**config.mk**
```make
export PLATFORM = asap7
export DESIGN_NAME = raquette_pos_ctrl
export DESIGN_NICKNAME = d
export VERILOG_FILES = /design/src/rtl/raquette_pkg.sv /design/src/rtl/raquette_pos_ctrl_btn_debounce.sv /design/src/rtl/raquette_pos_ctrl.sv
export SDC_FILE = /design/constraint.sdc
export NUM_CORES = 1
export LEC_CHECK = 0
export ABC_CLOCK_PERIOD_IN_PS = 238
export BUFFER_PORTS_ARGS = -buffer_cell BUFx2_ASAP7_75t_R
export CORE_ASPECT_RATIO = 1.1
export CORE_MARGIN = 1
export CORE_UTILIZATION = 25
export CORNER = BC
export CTS_BUF_LIST = BUFx8_ASAP7_75t_R
export DETAILED_ROUTE_END_ITERATION = 16
export PLACE_DENSITY_LB_ADDON = 0.2
export SYNTH_ARGS = -nofsm -noshare
export SYNTH_HDL_FRONTEND = slang
export SYNTH_SLANG_ARGS = --single-unit
```
**constraint.sdc**
```tcl
# times in ps, capacitances in fF
create_clock -name clk -period 238 [get_ports clk]
set_clock_uncertainty 10 [all_clocks]
set_input_delay 0 -clock clk [delete_from_list [all_inputs] [get_ports clk]]
set_output_delay 0 -clock clk [all_outputs]
set_load 3 [all_outputs]
```
**src/rtl/raquette_pkg.sv**
```systemverilog
// raquette_pkg: shared definitions for the paddle position controller.
//   dir_t       : motion encoding driven on the dir output
//                 (00 idle, 01 left, 10 right)
//   SCREEN_W,
//   PAD_W,
//   POS_W       : default playfield geometry
//   center_pos(): left-edge X that centres the paddle in the playfield
package raquette_pkg;

  localparam int SCREEN_W = 640;
  localparam int PAD_W    = 80;
  localparam int POS_W    = 11;

  typedef enum logic [1:0] {
    DIR_IDLE  = 2'b00,
    DIR_LEFT  = 2'b01,
    DIR_RIGHT = 2'b10
  } dir_t;

  function automatic int center_pos(input int screen_w, input int pad_w);
    return (screen_w - pad_w) / 2;
  endfunction

endpackage

```
**src/rtl/raquette_pos_ctrl_btn_debounce.sv**
```systemverilog
// btn_debounce: 2-FF synchronizer followed by a debounce counter for one
// active-low push-button.
//   clk, reset_n : system clock, asynchronous active-low reset
//   btn_n        : raw button level, asynchronous, active-low
//   pressed      : debounced press, active-high
// The debounced level only flips after the synchronized input has
// disagreed with it for DEBOUNCE_CYC consecutive cycles; any cycle of
// agreement restarts the count.
module btn_debounce
  import raquette_pkg::*;
#(
  parameter int DEBOUNCE_CYC = 500000
) (
  input  logic clk,
  input  logic reset_n,
  input  logic btn_n,
  output logic pressed
);

  localparam int CNT_W = (DEBOUNCE_CYC < 2) ? 1 : $clog2(DEBOUNCE_CYC + 1);
  localparam logic [CNT_W-1:0] CNT_LAST = CNT_W'(DEBOUNCE_CYC - 1);

  logic             sync1_reg;
  logic             sync2_reg;
  logic             state_n_reg;  // debounced level, active-low like the input
  logic [CNT_W-1:0] cnt_reg;

  always_ff @(posedge clk or negedge reset_n) begin
    if (!reset_n) begin
      sync1_reg   <= 1'b1;
      sync2_reg   <= 1'b1;
      state_n_reg <= 1'b1;
      cnt_reg     <= '0;
    end else begin
      sync1_reg <= btn_n;
      sync2_reg <= sync1_reg;
      if (sync2_reg == state_n_reg) begin
        cnt_reg <= '0;
      end else if (cnt_reg == CNT_LAST) begin
        // this is the DEBOUNCE_CYC-th consecutive cycle of disagreement
        state_n_reg <= sync2_reg;
        cnt_reg     <= '0;
      end else begin
        cnt_reg <= cnt_reg + 1'b1;
      end
    end
  end

  assign pressed = ~state_n_reg;

endmodule

```
**src/rtl/raquette_pos_ctrl.sv**
```systemverilog
// raquette_pos_ctrl: paddle position controller for the brick-breaker game.
//   clk, reset_n     : 50 MHz clock, asynchronous active-low reset
//   btn_left_n,
//   btn_right_n      : raw KEY inputs, asynchronous, active-low
//   frame_tick       : one-cycle pulse per video frame
//   center           : one-cycle recenter request (wins over frame_tick)
//   pos_raquette     : registered paddle left-edge X, clamped to
//                      [0, SCREEN_W-PAD_W]
//   dir              : registered motion state (00 idle, 01 left, 10 right)
// Optional feature macro: RAQUETTE_ACCEL_EN -- when defined the step grows
// by one pixel every RAMP_FRAMES moving frames, up to SPEED_MAX; when
// undefined the step is fixed at SPEED_MIN.
module raquette_pos_ctrl #(
  parameter int SCREEN_W     = raquette_pkg::SCREEN_W,
  parameter int PAD_W        = raquette_pkg::PAD_W,
  parameter int POS_W        = raquette_pkg::POS_W,
  parameter int DEBOUNCE_CYC = 500000,
  parameter int SPEED_MIN    = 2,
  parameter int SPEED_MAX    = 8,
  parameter int RAMP_FRAMES  = 4
) (
  input  logic             clk,
  input  logic             reset_n,
  input  logic             btn_left_n,
  input  logic             btn_right_n,
  input  logic             frame_tick,
  input  logic             center,
  output logic [POS_W-1:0] pos_raquette,
  output logic [1:0]       dir
);

  import raquette_pkg::*;

  if (RAMP_FRAMES < 1 || SPEED_MAX < SPEED_MIN) begin : g_bad_cfg
    $error("raquette_pos_ctrl: RAMP_FRAMES must be >= 1 and SPEED_MAX >= SPEED_MIN");
  end

  localparam logic [POS_W-1:0] CENTER_POS = POS_W'(center_pos(SCREEN_W, PAD_W));
  localparam logic [POS_W-1:0] MAX_POS    = POS_W'(SCREEN_W - PAD_W);
  localparam logic [POS_W-1:0] SPEED_LO   = POS_W'(SPEED_MIN);

  // ---------------------------------------------------------------- buttons
  logic left_pressed;
  logic right_pressed;

  btn_debounce #(.DEBOUNCE_CYC(DEBOUNCE_CYC)) u_deb_left (
    .clk     (clk),
    .reset_n (reset_n),
    .btn_n   (btn_left_n),
    .pressed (left_pressed)
  );

  btn_debounce #(.DEBOUNCE_CYC(DEBOUNCE_CYC)) u_deb_right (
    .clk     (clk),
    .reset_n (reset_n),
    .btn_n   (btn_right_n),
    .pressed (right_pressed)
  );

  // ---------------------------------------------------------------- FSM
  dir_t state_reg;
  dir_t state_next;
  logic state_change;

  always_ff @(posedge clk or negedge reset_n) begin
    if (!reset_n) state_reg <= DIR_IDLE;
    else          state_reg <= state_next;
  end

  always_comb begin
    state_next = DIR_IDLE;
    if (left_pressed && !right_pressed)      state_next = DIR_LEFT;
    else if (right_pressed && !left_pressed) state_next = DIR_RIGHT;
  end

  assign state_change = (state_next != state_reg);
  assign dir          = state_reg;

  // ---------------------------------------------------------------- speed
  logic [POS_W-1:0] speed;

`ifdef RAQUETTE_ACCEL_EN
  localparam int RAMP_W = (RAMP_FRAMES < 2) ? 1 : $clog2(RAMP_FRAMES);
  localparam logic [RAMP_W-1:0] RAMP_LAST = RAMP_W'(RAMP_FRAMES - 1);
  localparam logic [POS_W-1:0]  SPEED_HI  = POS_W'(SPEED_MAX);

  logic [POS_W-1:0]  speed_reg;
  logic [RAMP_W-1:0] frame_cnt_reg;

  // The move in a tick cycle reads speed_reg before this block updates it,
  // so a ramp step or a state-change reset only affects later frames.
  always_ff @(posedge clk or negedge reset_n) begin
    if (!reset_n) begin
      speed_reg     <= SPEED_LO;
      frame_cnt_reg <= '0;
    end else if (center || state_change) begin
      speed_reg     <= SPEED_LO;
      frame_cnt_reg <= '0;
    end else if (frame_tick && state_reg != DIR_IDLE) begin
      if (frame_cnt_reg == RAMP_LAST) begin
        frame_cnt_reg <= '0;
        if (speed_reg < SPEED_HI) speed_reg <= speed_reg + 1'b1;
      end else begin
        frame_cnt_reg <= frame_cnt_reg + 1'b1;
      end
    end
  end

  assign speed = speed_reg;
`else
  assign speed = SPEED_LO;
`endif

  // ---------------------------------------------------------------- position
  logic [POS_W-1:0] pos_reg;
  logic [POS_W-1:0] pos_next;
  logic [POS_W:0]   pos_sum;  // one spare bit so the right-move sum cannot wrap

  assign pos_sum = {1'b0, pos_reg} + {1'b0, speed};

  always_comb begin
    pos_next = pos_reg;
    if (center) begin
      pos_next = CENTER_POS;
    end else if (frame_tick) begin
      case (state_reg)
        DIR_LEFT:  pos_next = (pos_reg >= speed) ? (pos_reg - speed) : '0;
        DIR_RIGHT: pos_next = (pos_sum > {1'b0, MAX_POS}) ? MAX_POS
                                                          : pos_sum[POS_W-1:0];
        default:   pos_next = pos_reg;
      endcase
    end
  end

  always_ff @(posedge clk or negedge reset_n) begin
    if (!reset_n) pos_reg <= CENTER_POS;
    else          pos_reg <= pos_next;
  end

  assign pos_raquette = pos_reg;

endmodule

```
==> results.txt, run 1 <==
Max-slew headroom - 71.80%
top post-synthesis cells by count - DFFASRHQNx1, INVx1, AND3x1
Synth Area per Inst - 0.1478 um2
Final Total Pwr - 498.4 uW
FMAX - 4422 MHz
PwrDens - 9065 nW/um2
crit path time final - 226.2 ps
CP startpoint kind - flop
drc violations - 0
Starting DRT DRC Count - 125
Mapped Cells - 299
Skew-Pair Late Insertion Delay - 40 ps
chip width - 14.68 um
data required time of the worst path - 255 ps
Final ANT Viol Nets - 0
Slowest cell on crit path - DFFASRHQNx1
final hold violation count - 0
Std-Cell Rows - 51
Yosys warning count - 1
Primary FF master, synth - DFFASRHQNx1
Core Region - 174.0 um2
Async S/R FF share, synth - 100.0%
Hold WC Path Type - primary input to flop
crit path max fanout - 8
M2 usage - 10.37%
Area Overhead vs Synth - 24.37%
CTS sink count - 56
drt pass-1 iters - 4
M4 wire length - 55 um
IO buf count - 17
Slew @ Worst Pin - 90.25 ps
mean routed wirelength per cell - 1.647 um
count leader, synth - DFFASRHQNx1
Die H - 15.95 um
GRT Util Overall - 4.726%
IO Pins - 19
mapped cell area - 44.21 um2
Fin Setup TNS - 0 ps
Max-Cap Viols - 0
routed wire length - 853 um
CTS tree - done
total global routing overflow - 0
worst-case clock buffer depth - 2
clk root buf - BUFx8
M2 wire length - 346 um
die area - 234.1 um2
Crit. End Element - flop
sequential-to-total area share from yosys stat - 48.02%
most heavily used metal layer in global routing - M2
final instance area - 54.98 um2
nets - 421
share of layout cells above drive strength 1 - 33.41%
maximum VDD drop - 0.003207 V
largest area contributor in the netlist - DFFASRHQNx1
vias in the first global route - 2,949
RSZ-0062 raised after global routing - false
status - completed
Placer Congestion - 0.5733
Arr. time, crit path - 243 ps
Synth cell types - 33
DR vias/cell - 6.008
grt M4 use - 1.763%
count of final setup violators - 0
P_leak - 28.98 nW
H-tree levels - 2
Cell Area, Placed - 52.24 um2
#FFs+latches synth - 56
wire length on M3 - 435 um
M3 Resource Use GR - 9.690%
DR vias - 3,112
max-slew violation count - 0
# diodes - 0
Reg clk slew, reported paths - 15 ps
crit-path cells - OR5x1 > OR4x1 > OR3x1 > XNOR2x2 > AND2x2
post-DP HPWL - 609.9 um
crit path kind - flop to flop
starting density of the core - 25.41%
max incr delay on CP - 47 ps
CTS Buf Count - 5
Synth area leaders - DFFASRHQNx1, AND3x1, NAND2x1
largest net degree at the start of global routing - 25
first-pass GRT wire length - 1.407 mm
Tcrit/Tclk final - 95.03%
area share of the largest cell type after synthesis - 48.02%
## routing by layer
layer | vias up | part of all wire, %
M7 | - | 0
M6 | 0 | 0
M5 | 0 | 1.9
M4 | 12 | 6.4
M3 | 105 | 51
M2 | 1789 | 41
M1 | 1206 | -
## cells in the final DEF (no fill, tap or decap), types with 6 or more instances in the layout
master,Yosys,final
NOR2x1,7,7
XOR2x2,9,9
AND3x1,27,27
INVx1,32,32
AO21x1,13,13
TIEHIx1,1,56
AND2x2,20,20
AND4x1,13,13
OR4x1,6,6
NAND2x1,22,22
OR3x1,10,10
BUFx3,0,27
XNOR2x2,7,7
OR2x2,9,9
BUFx2,11,39
OAI21x1,12,12
DFFASRHQNx1,56,56
OA211x2,7,7
## timing repair
action	in CTS	in global routing
hold buffers	22	0
setup buffers	0	0
hold endpoints to repair	42	0
gates resized for setup	0	0
## where the power goes
part | switching, mW | internal [mW]
registers | 0.00249 | 0.213
logic | 0.0305 | 0.0204
clock network | 0.128 | 0.104
total | 0.161 | 0.337
## worst paths after layout
check | from | endpoint | slack (ps) | cells past startpoint
max | u_deb_left.cnt_reg[3] | u_deb_left.cnt_reg[15] | 12 | 5
min | frame_tick | pos_raquette[5] | 3 | 5
max reg2reg | u_deb_left.cnt_reg[3] | u_deb_left.cnt_reg[15] | 12 | 5
min reg2reg | u_deb_left.sync1_reg | u_deb_left.sync2_reg | 21 | 1
max in group asynchronous | reset_n | u_deb_right.cnt_reg[11] | 169 | 6
min in group asynchronous | reset_n | u_deb_left.cnt_reg[1] | 9 | 6
## logic make-up (layout without fill, tap and decap cells)
logic type / after synthesis / count (layout) / share of synthesized area [%]
buffers and inverters: 44 / 106 / 5.310
DFF: 56 / 56 / 48.02
xor gates and xnor gates: 17 / 17 / 6.201
other: 2 / 57 / 0.1979
and+or+nand+nor: 131 / 131 / 27.94
AOI/OAI and AO/OA: 49 / 49 / 12.34
## worst max-delay path: cells and delay by family (launching register included)
family | cells | cell delay (ps)
XOR/XNOR | 1 | 23
flip-flops | 1 | 47
AND/OR/NAND/NOR | 4 | 132
## through the flow
step	instances	worst slack [ps]	hold WS (ps)	util (%)
after global routing	518	7.134	3.328	31.60
after detailed placement	488	13.65	-8.864	30.02
after floorplan	354	1.674	-35.79	-
after CTS	518	11.97	0.2773	31.60
after global placement	488	14.36	-8.805	30.02
final	518	11.84	2.521	31.60
## cell type report
cell class	instances	area [um2]
multi-input cells	197	20.54
tie cells	57	2.493
clock buffers	5	0.8748
inverters	32	1.400
fillers	863	119.0
well taps	102	2.974
flip-flops and latches	56	21.23
repair buffers	66	5.205
clock inverters	3	0.2624
(Power assumes the default switching activity.)
==> run 2: changes to the inputs <==
ABC_CLOCK_PERIOD_IN_PS = 210   (was 238)
CORE_UTILIZATION = 45   (was 25)
clock period = 210 ps   (was 238 ps; I/O delays follow)
==> run 2 against run 1 <==
  * The run now ends with negative setup slack unresolved
  * Non-clock buffer count rose by 27
  * Sequential share of layout area fell by 1.3 points
  * Critical path depth rose by 1
  * Via count rose by 3.0%
  * Setup slack got worse by 19 ps
  * Clock power rose by 13%
==> results.txt, run 2 (same netlist as run 1, synthesis figures left out) <==
Starting DRT DRC Count - 89 (-29%)
nets - 448 (+6.4%)
Comb pwr share - 10.2% (about the same)
crit path kind - flop to flop
PwrDens - 9890 nW/um2 (+9.1%)
CP startpoint kind - flop
first-pass GRT wire length - 1.329 mm (-5.5%)
critical path depth in cells - 6 (+1)
Final ANT Viol Nets - 0 (unchanged)
DR vias/cell - 6.177 (+2.8%)
area taken by multi-input logic gates - 20.62 um2 (+0.35%)
Slew @ Worst Pin - 67.83 ps (-22.42 ps)
clk root buf - BUFx8
count of final setup violators - 6 (+6)
P_leak - 33.59 nW (+16%)
maximum VDD drop - 0.004111 V (+28%)
worst r2r src - u_deb_right.cnt_reg[4]
wire length on M3 - 394 um (-9.4%)
Skew-Pair Late Insertion Delay - 38 ps (about the same)
Area Overhead vs Synth - 28.76%
violated checks - negative setup slack
starting density of the core - 45.86% (+20 points)
chip width - 11.45 um (-22%)
share of layout cells above drive strength 1 - 37.92% (+4.5 points)
Max-slew headroom - 78.80% (+7.0 points)
status - finished with violations
IO Pins - 19 (unchanged)
die area - 141.9 um2 (-39%)
filler instances - 513 (-41%)
Worst Path Buf+Inv - 1 (+1)
R2R cell count - 6 (+1)
Cell Area, Placed - 54.02 um2 (+3.4%)
final instance area - 56.92 um2 (+3.5%)
Hold WC Path Type - primary input to asynchronous set/reset pin
max-slew violation count - 0 (unchanged)
crit-path cells - OR5x2 > OR5x1 > BUFx6f > OR4x2 > NAND2x1 > OA211x2
total global routing overflow - 0 (unchanged)
M2 wire length - 303 um (-12%)
commonest non-fill, non-tap cells in the layout - DFFASRHQNx1, TIEHIx1, BUFx3
RSZ-0062 raised after global routing - true
drt pass-1 iters - 3 (-1)
CTS sink count - 56 (unchanged)
Reg clk slew, reported paths - 15 ps (about the same)
clock group share of total power - 46.4% (-0.2 points)
FMAX - 4606 MHz (+4.2%)
Crit. End Element - flop
Die H - 12.40 um (-22%)
mean routed wirelength per cell - 1.470 um (-11%)
Hold WS - 2.098 ps (-0.4225 ps)
Sw Ratio - 29.07% (-3.2 points)
crit path from - u_deb_right.cnt_reg[4]
power share of the sequential group - 43.4% (+0.2 points)
H-tree levels - 2 (unchanged)
Cell Int Power - 399.3 uW (+18%)
Placer Congestion - 0.5430 (-5.3%)
M4 wire length - 49 um (-11%)
Arr. time, crit path - 232 ps (-11 ps)
crit path max fanout - 7 (-1)
worst slack at placement - -8.811 ps (-22.46 ps)
# diodes - 0 (unchanged)
data required time of the worst path - 225 ps (-30 ps)
Std-Cell Rows - 38 (-25%)
GRT Util Overall - 6.997% (+2.3 points)
Top delay family on crit path - simple AND/OR/NAND/NOR gates
drc violations - 0 (unchanged)
IO buf count - 17 (unchanged)
post-DP HPWL - 588.4 um (-3.5%)
Slowest cell on crit path - DFFASRHQNx1
Tcrit/Tclk final - 103.4% (+8.4 points)
final setup margin - -7.123 ps (-18.96 ps)
CTS Buf Count - 5 (unchanged)
largest net degree at the start of global routing - 37 (+48%)
routed wire length - 763 um (-11%)
Max-Cap Viols - 0 (unchanged)
worst-case clock buffer depth - 2 (unchanged)
Core Region - 96.40 um2 (-45%)
CTS tree - done
final hold violation count - 0 (unchanged)
total net switching power - 163.6 uW (+1.7%)
max incr delay on CP - 43 ps (-4 ps)
crit path time final - 217.1 ps (-9.039 ps)
DR vias - 3,206 (+3.0%)
Fin Setup TNS - -18.80 ps (-18.80 ps)
Register Area - 21.23 um2 (unchanged)
Final Total Pwr - 563.0 uW (+13%)
vias in the first global route - 2,991 (+1.4%)
run 2: changes by cell type in the layout (fill, tap and decap cells not counted), sizes merged:
| cell | previous run | this run |
|---|---|---|
| BUF | 71 | 99 |
| INV | 35 | 34 |
run 2: repair_timing:
| item | 4_1_cts | 5_1_grt |
|---|---|---|
| setup buffers | 2 | 0 |
| resized for setup | 1 | 2 |
| pin swaps | 6 | 2 |
| endpoints found under the setup margin | 7 | 14 |
| endpoints found under the hold margin | 65 | 0 |
| hold buffers | 20 | 0 |
run 2: path summary, 6_finish.rpt:
kind                                                end  slack, ps
worst min register to register     u_deb_left.sync2_reg         21
worst max register to register  u_deb_right.cnt_reg[12]         -7
max in group asynchronous          u_deb_left.sync2_reg        112
worst max-delay path            u_deb_right.cnt_reg[12]         -7
worst min-delay path             u_deb_right.cnt_reg[6]          2
min in group clk                        pos_raquette[5]          3
run 2: routing by layer:
layer  GRT usage (%)  vias up  share of wire [%]
M7                 0        -                  0
M6                 0        0                  0
M5             1.986        0                2.0
M4             1.303       11                6.4
M3             14.91      139                 52
M2             15.95     1797                 40
M1                 -     1259                  -
run 2: layout make-up:
class                   count  area share [%]
repair buffers             93           13.65
inverters                  32           2.485
tie cells                  57           4.380
flip-flops and latches     56           37.30
clock inverters             2          0.2305
multi-input cells         197           36.22
well taps                  76           3.893
clock buffers               6           1.844
run 2: through the flow:
stage,util (%),cells
6_report,59.04,519
5_1_grt,59.04,519
4_1_cts,58.97,519
3_5_place_dp,56.03,489
3_3_place_gp,56.03,489
2_1_floorplan,-,354
run 2: power by group through the flow:
stage | Clock (mW) | Combinational, mW | Sequential [mW]
4_1_cts | 0.266 | 0.0572 | 0.245
3_5_place_dp | 0 | 0.0500 | 0.251
3_3_place_gp | 0 | 0.0497 | 0.251
6_report | 0.261 | 0.0576 | 0.244
5_1_grt | 0.277 | 0.0614 | 0.244
2_1_floorplan | 0 | 0.0268 | 0.253
run 2: worst reg2reg max path: cells and delay by family, from the launching register on:
family / cells / stage delay, ps
AO/OA/AOI/OAI: 1 / 19
AND/OR/NAND/NOR: 4 / 114
flip-flops: 1 / 43
buffers and inverters: 1 / 19
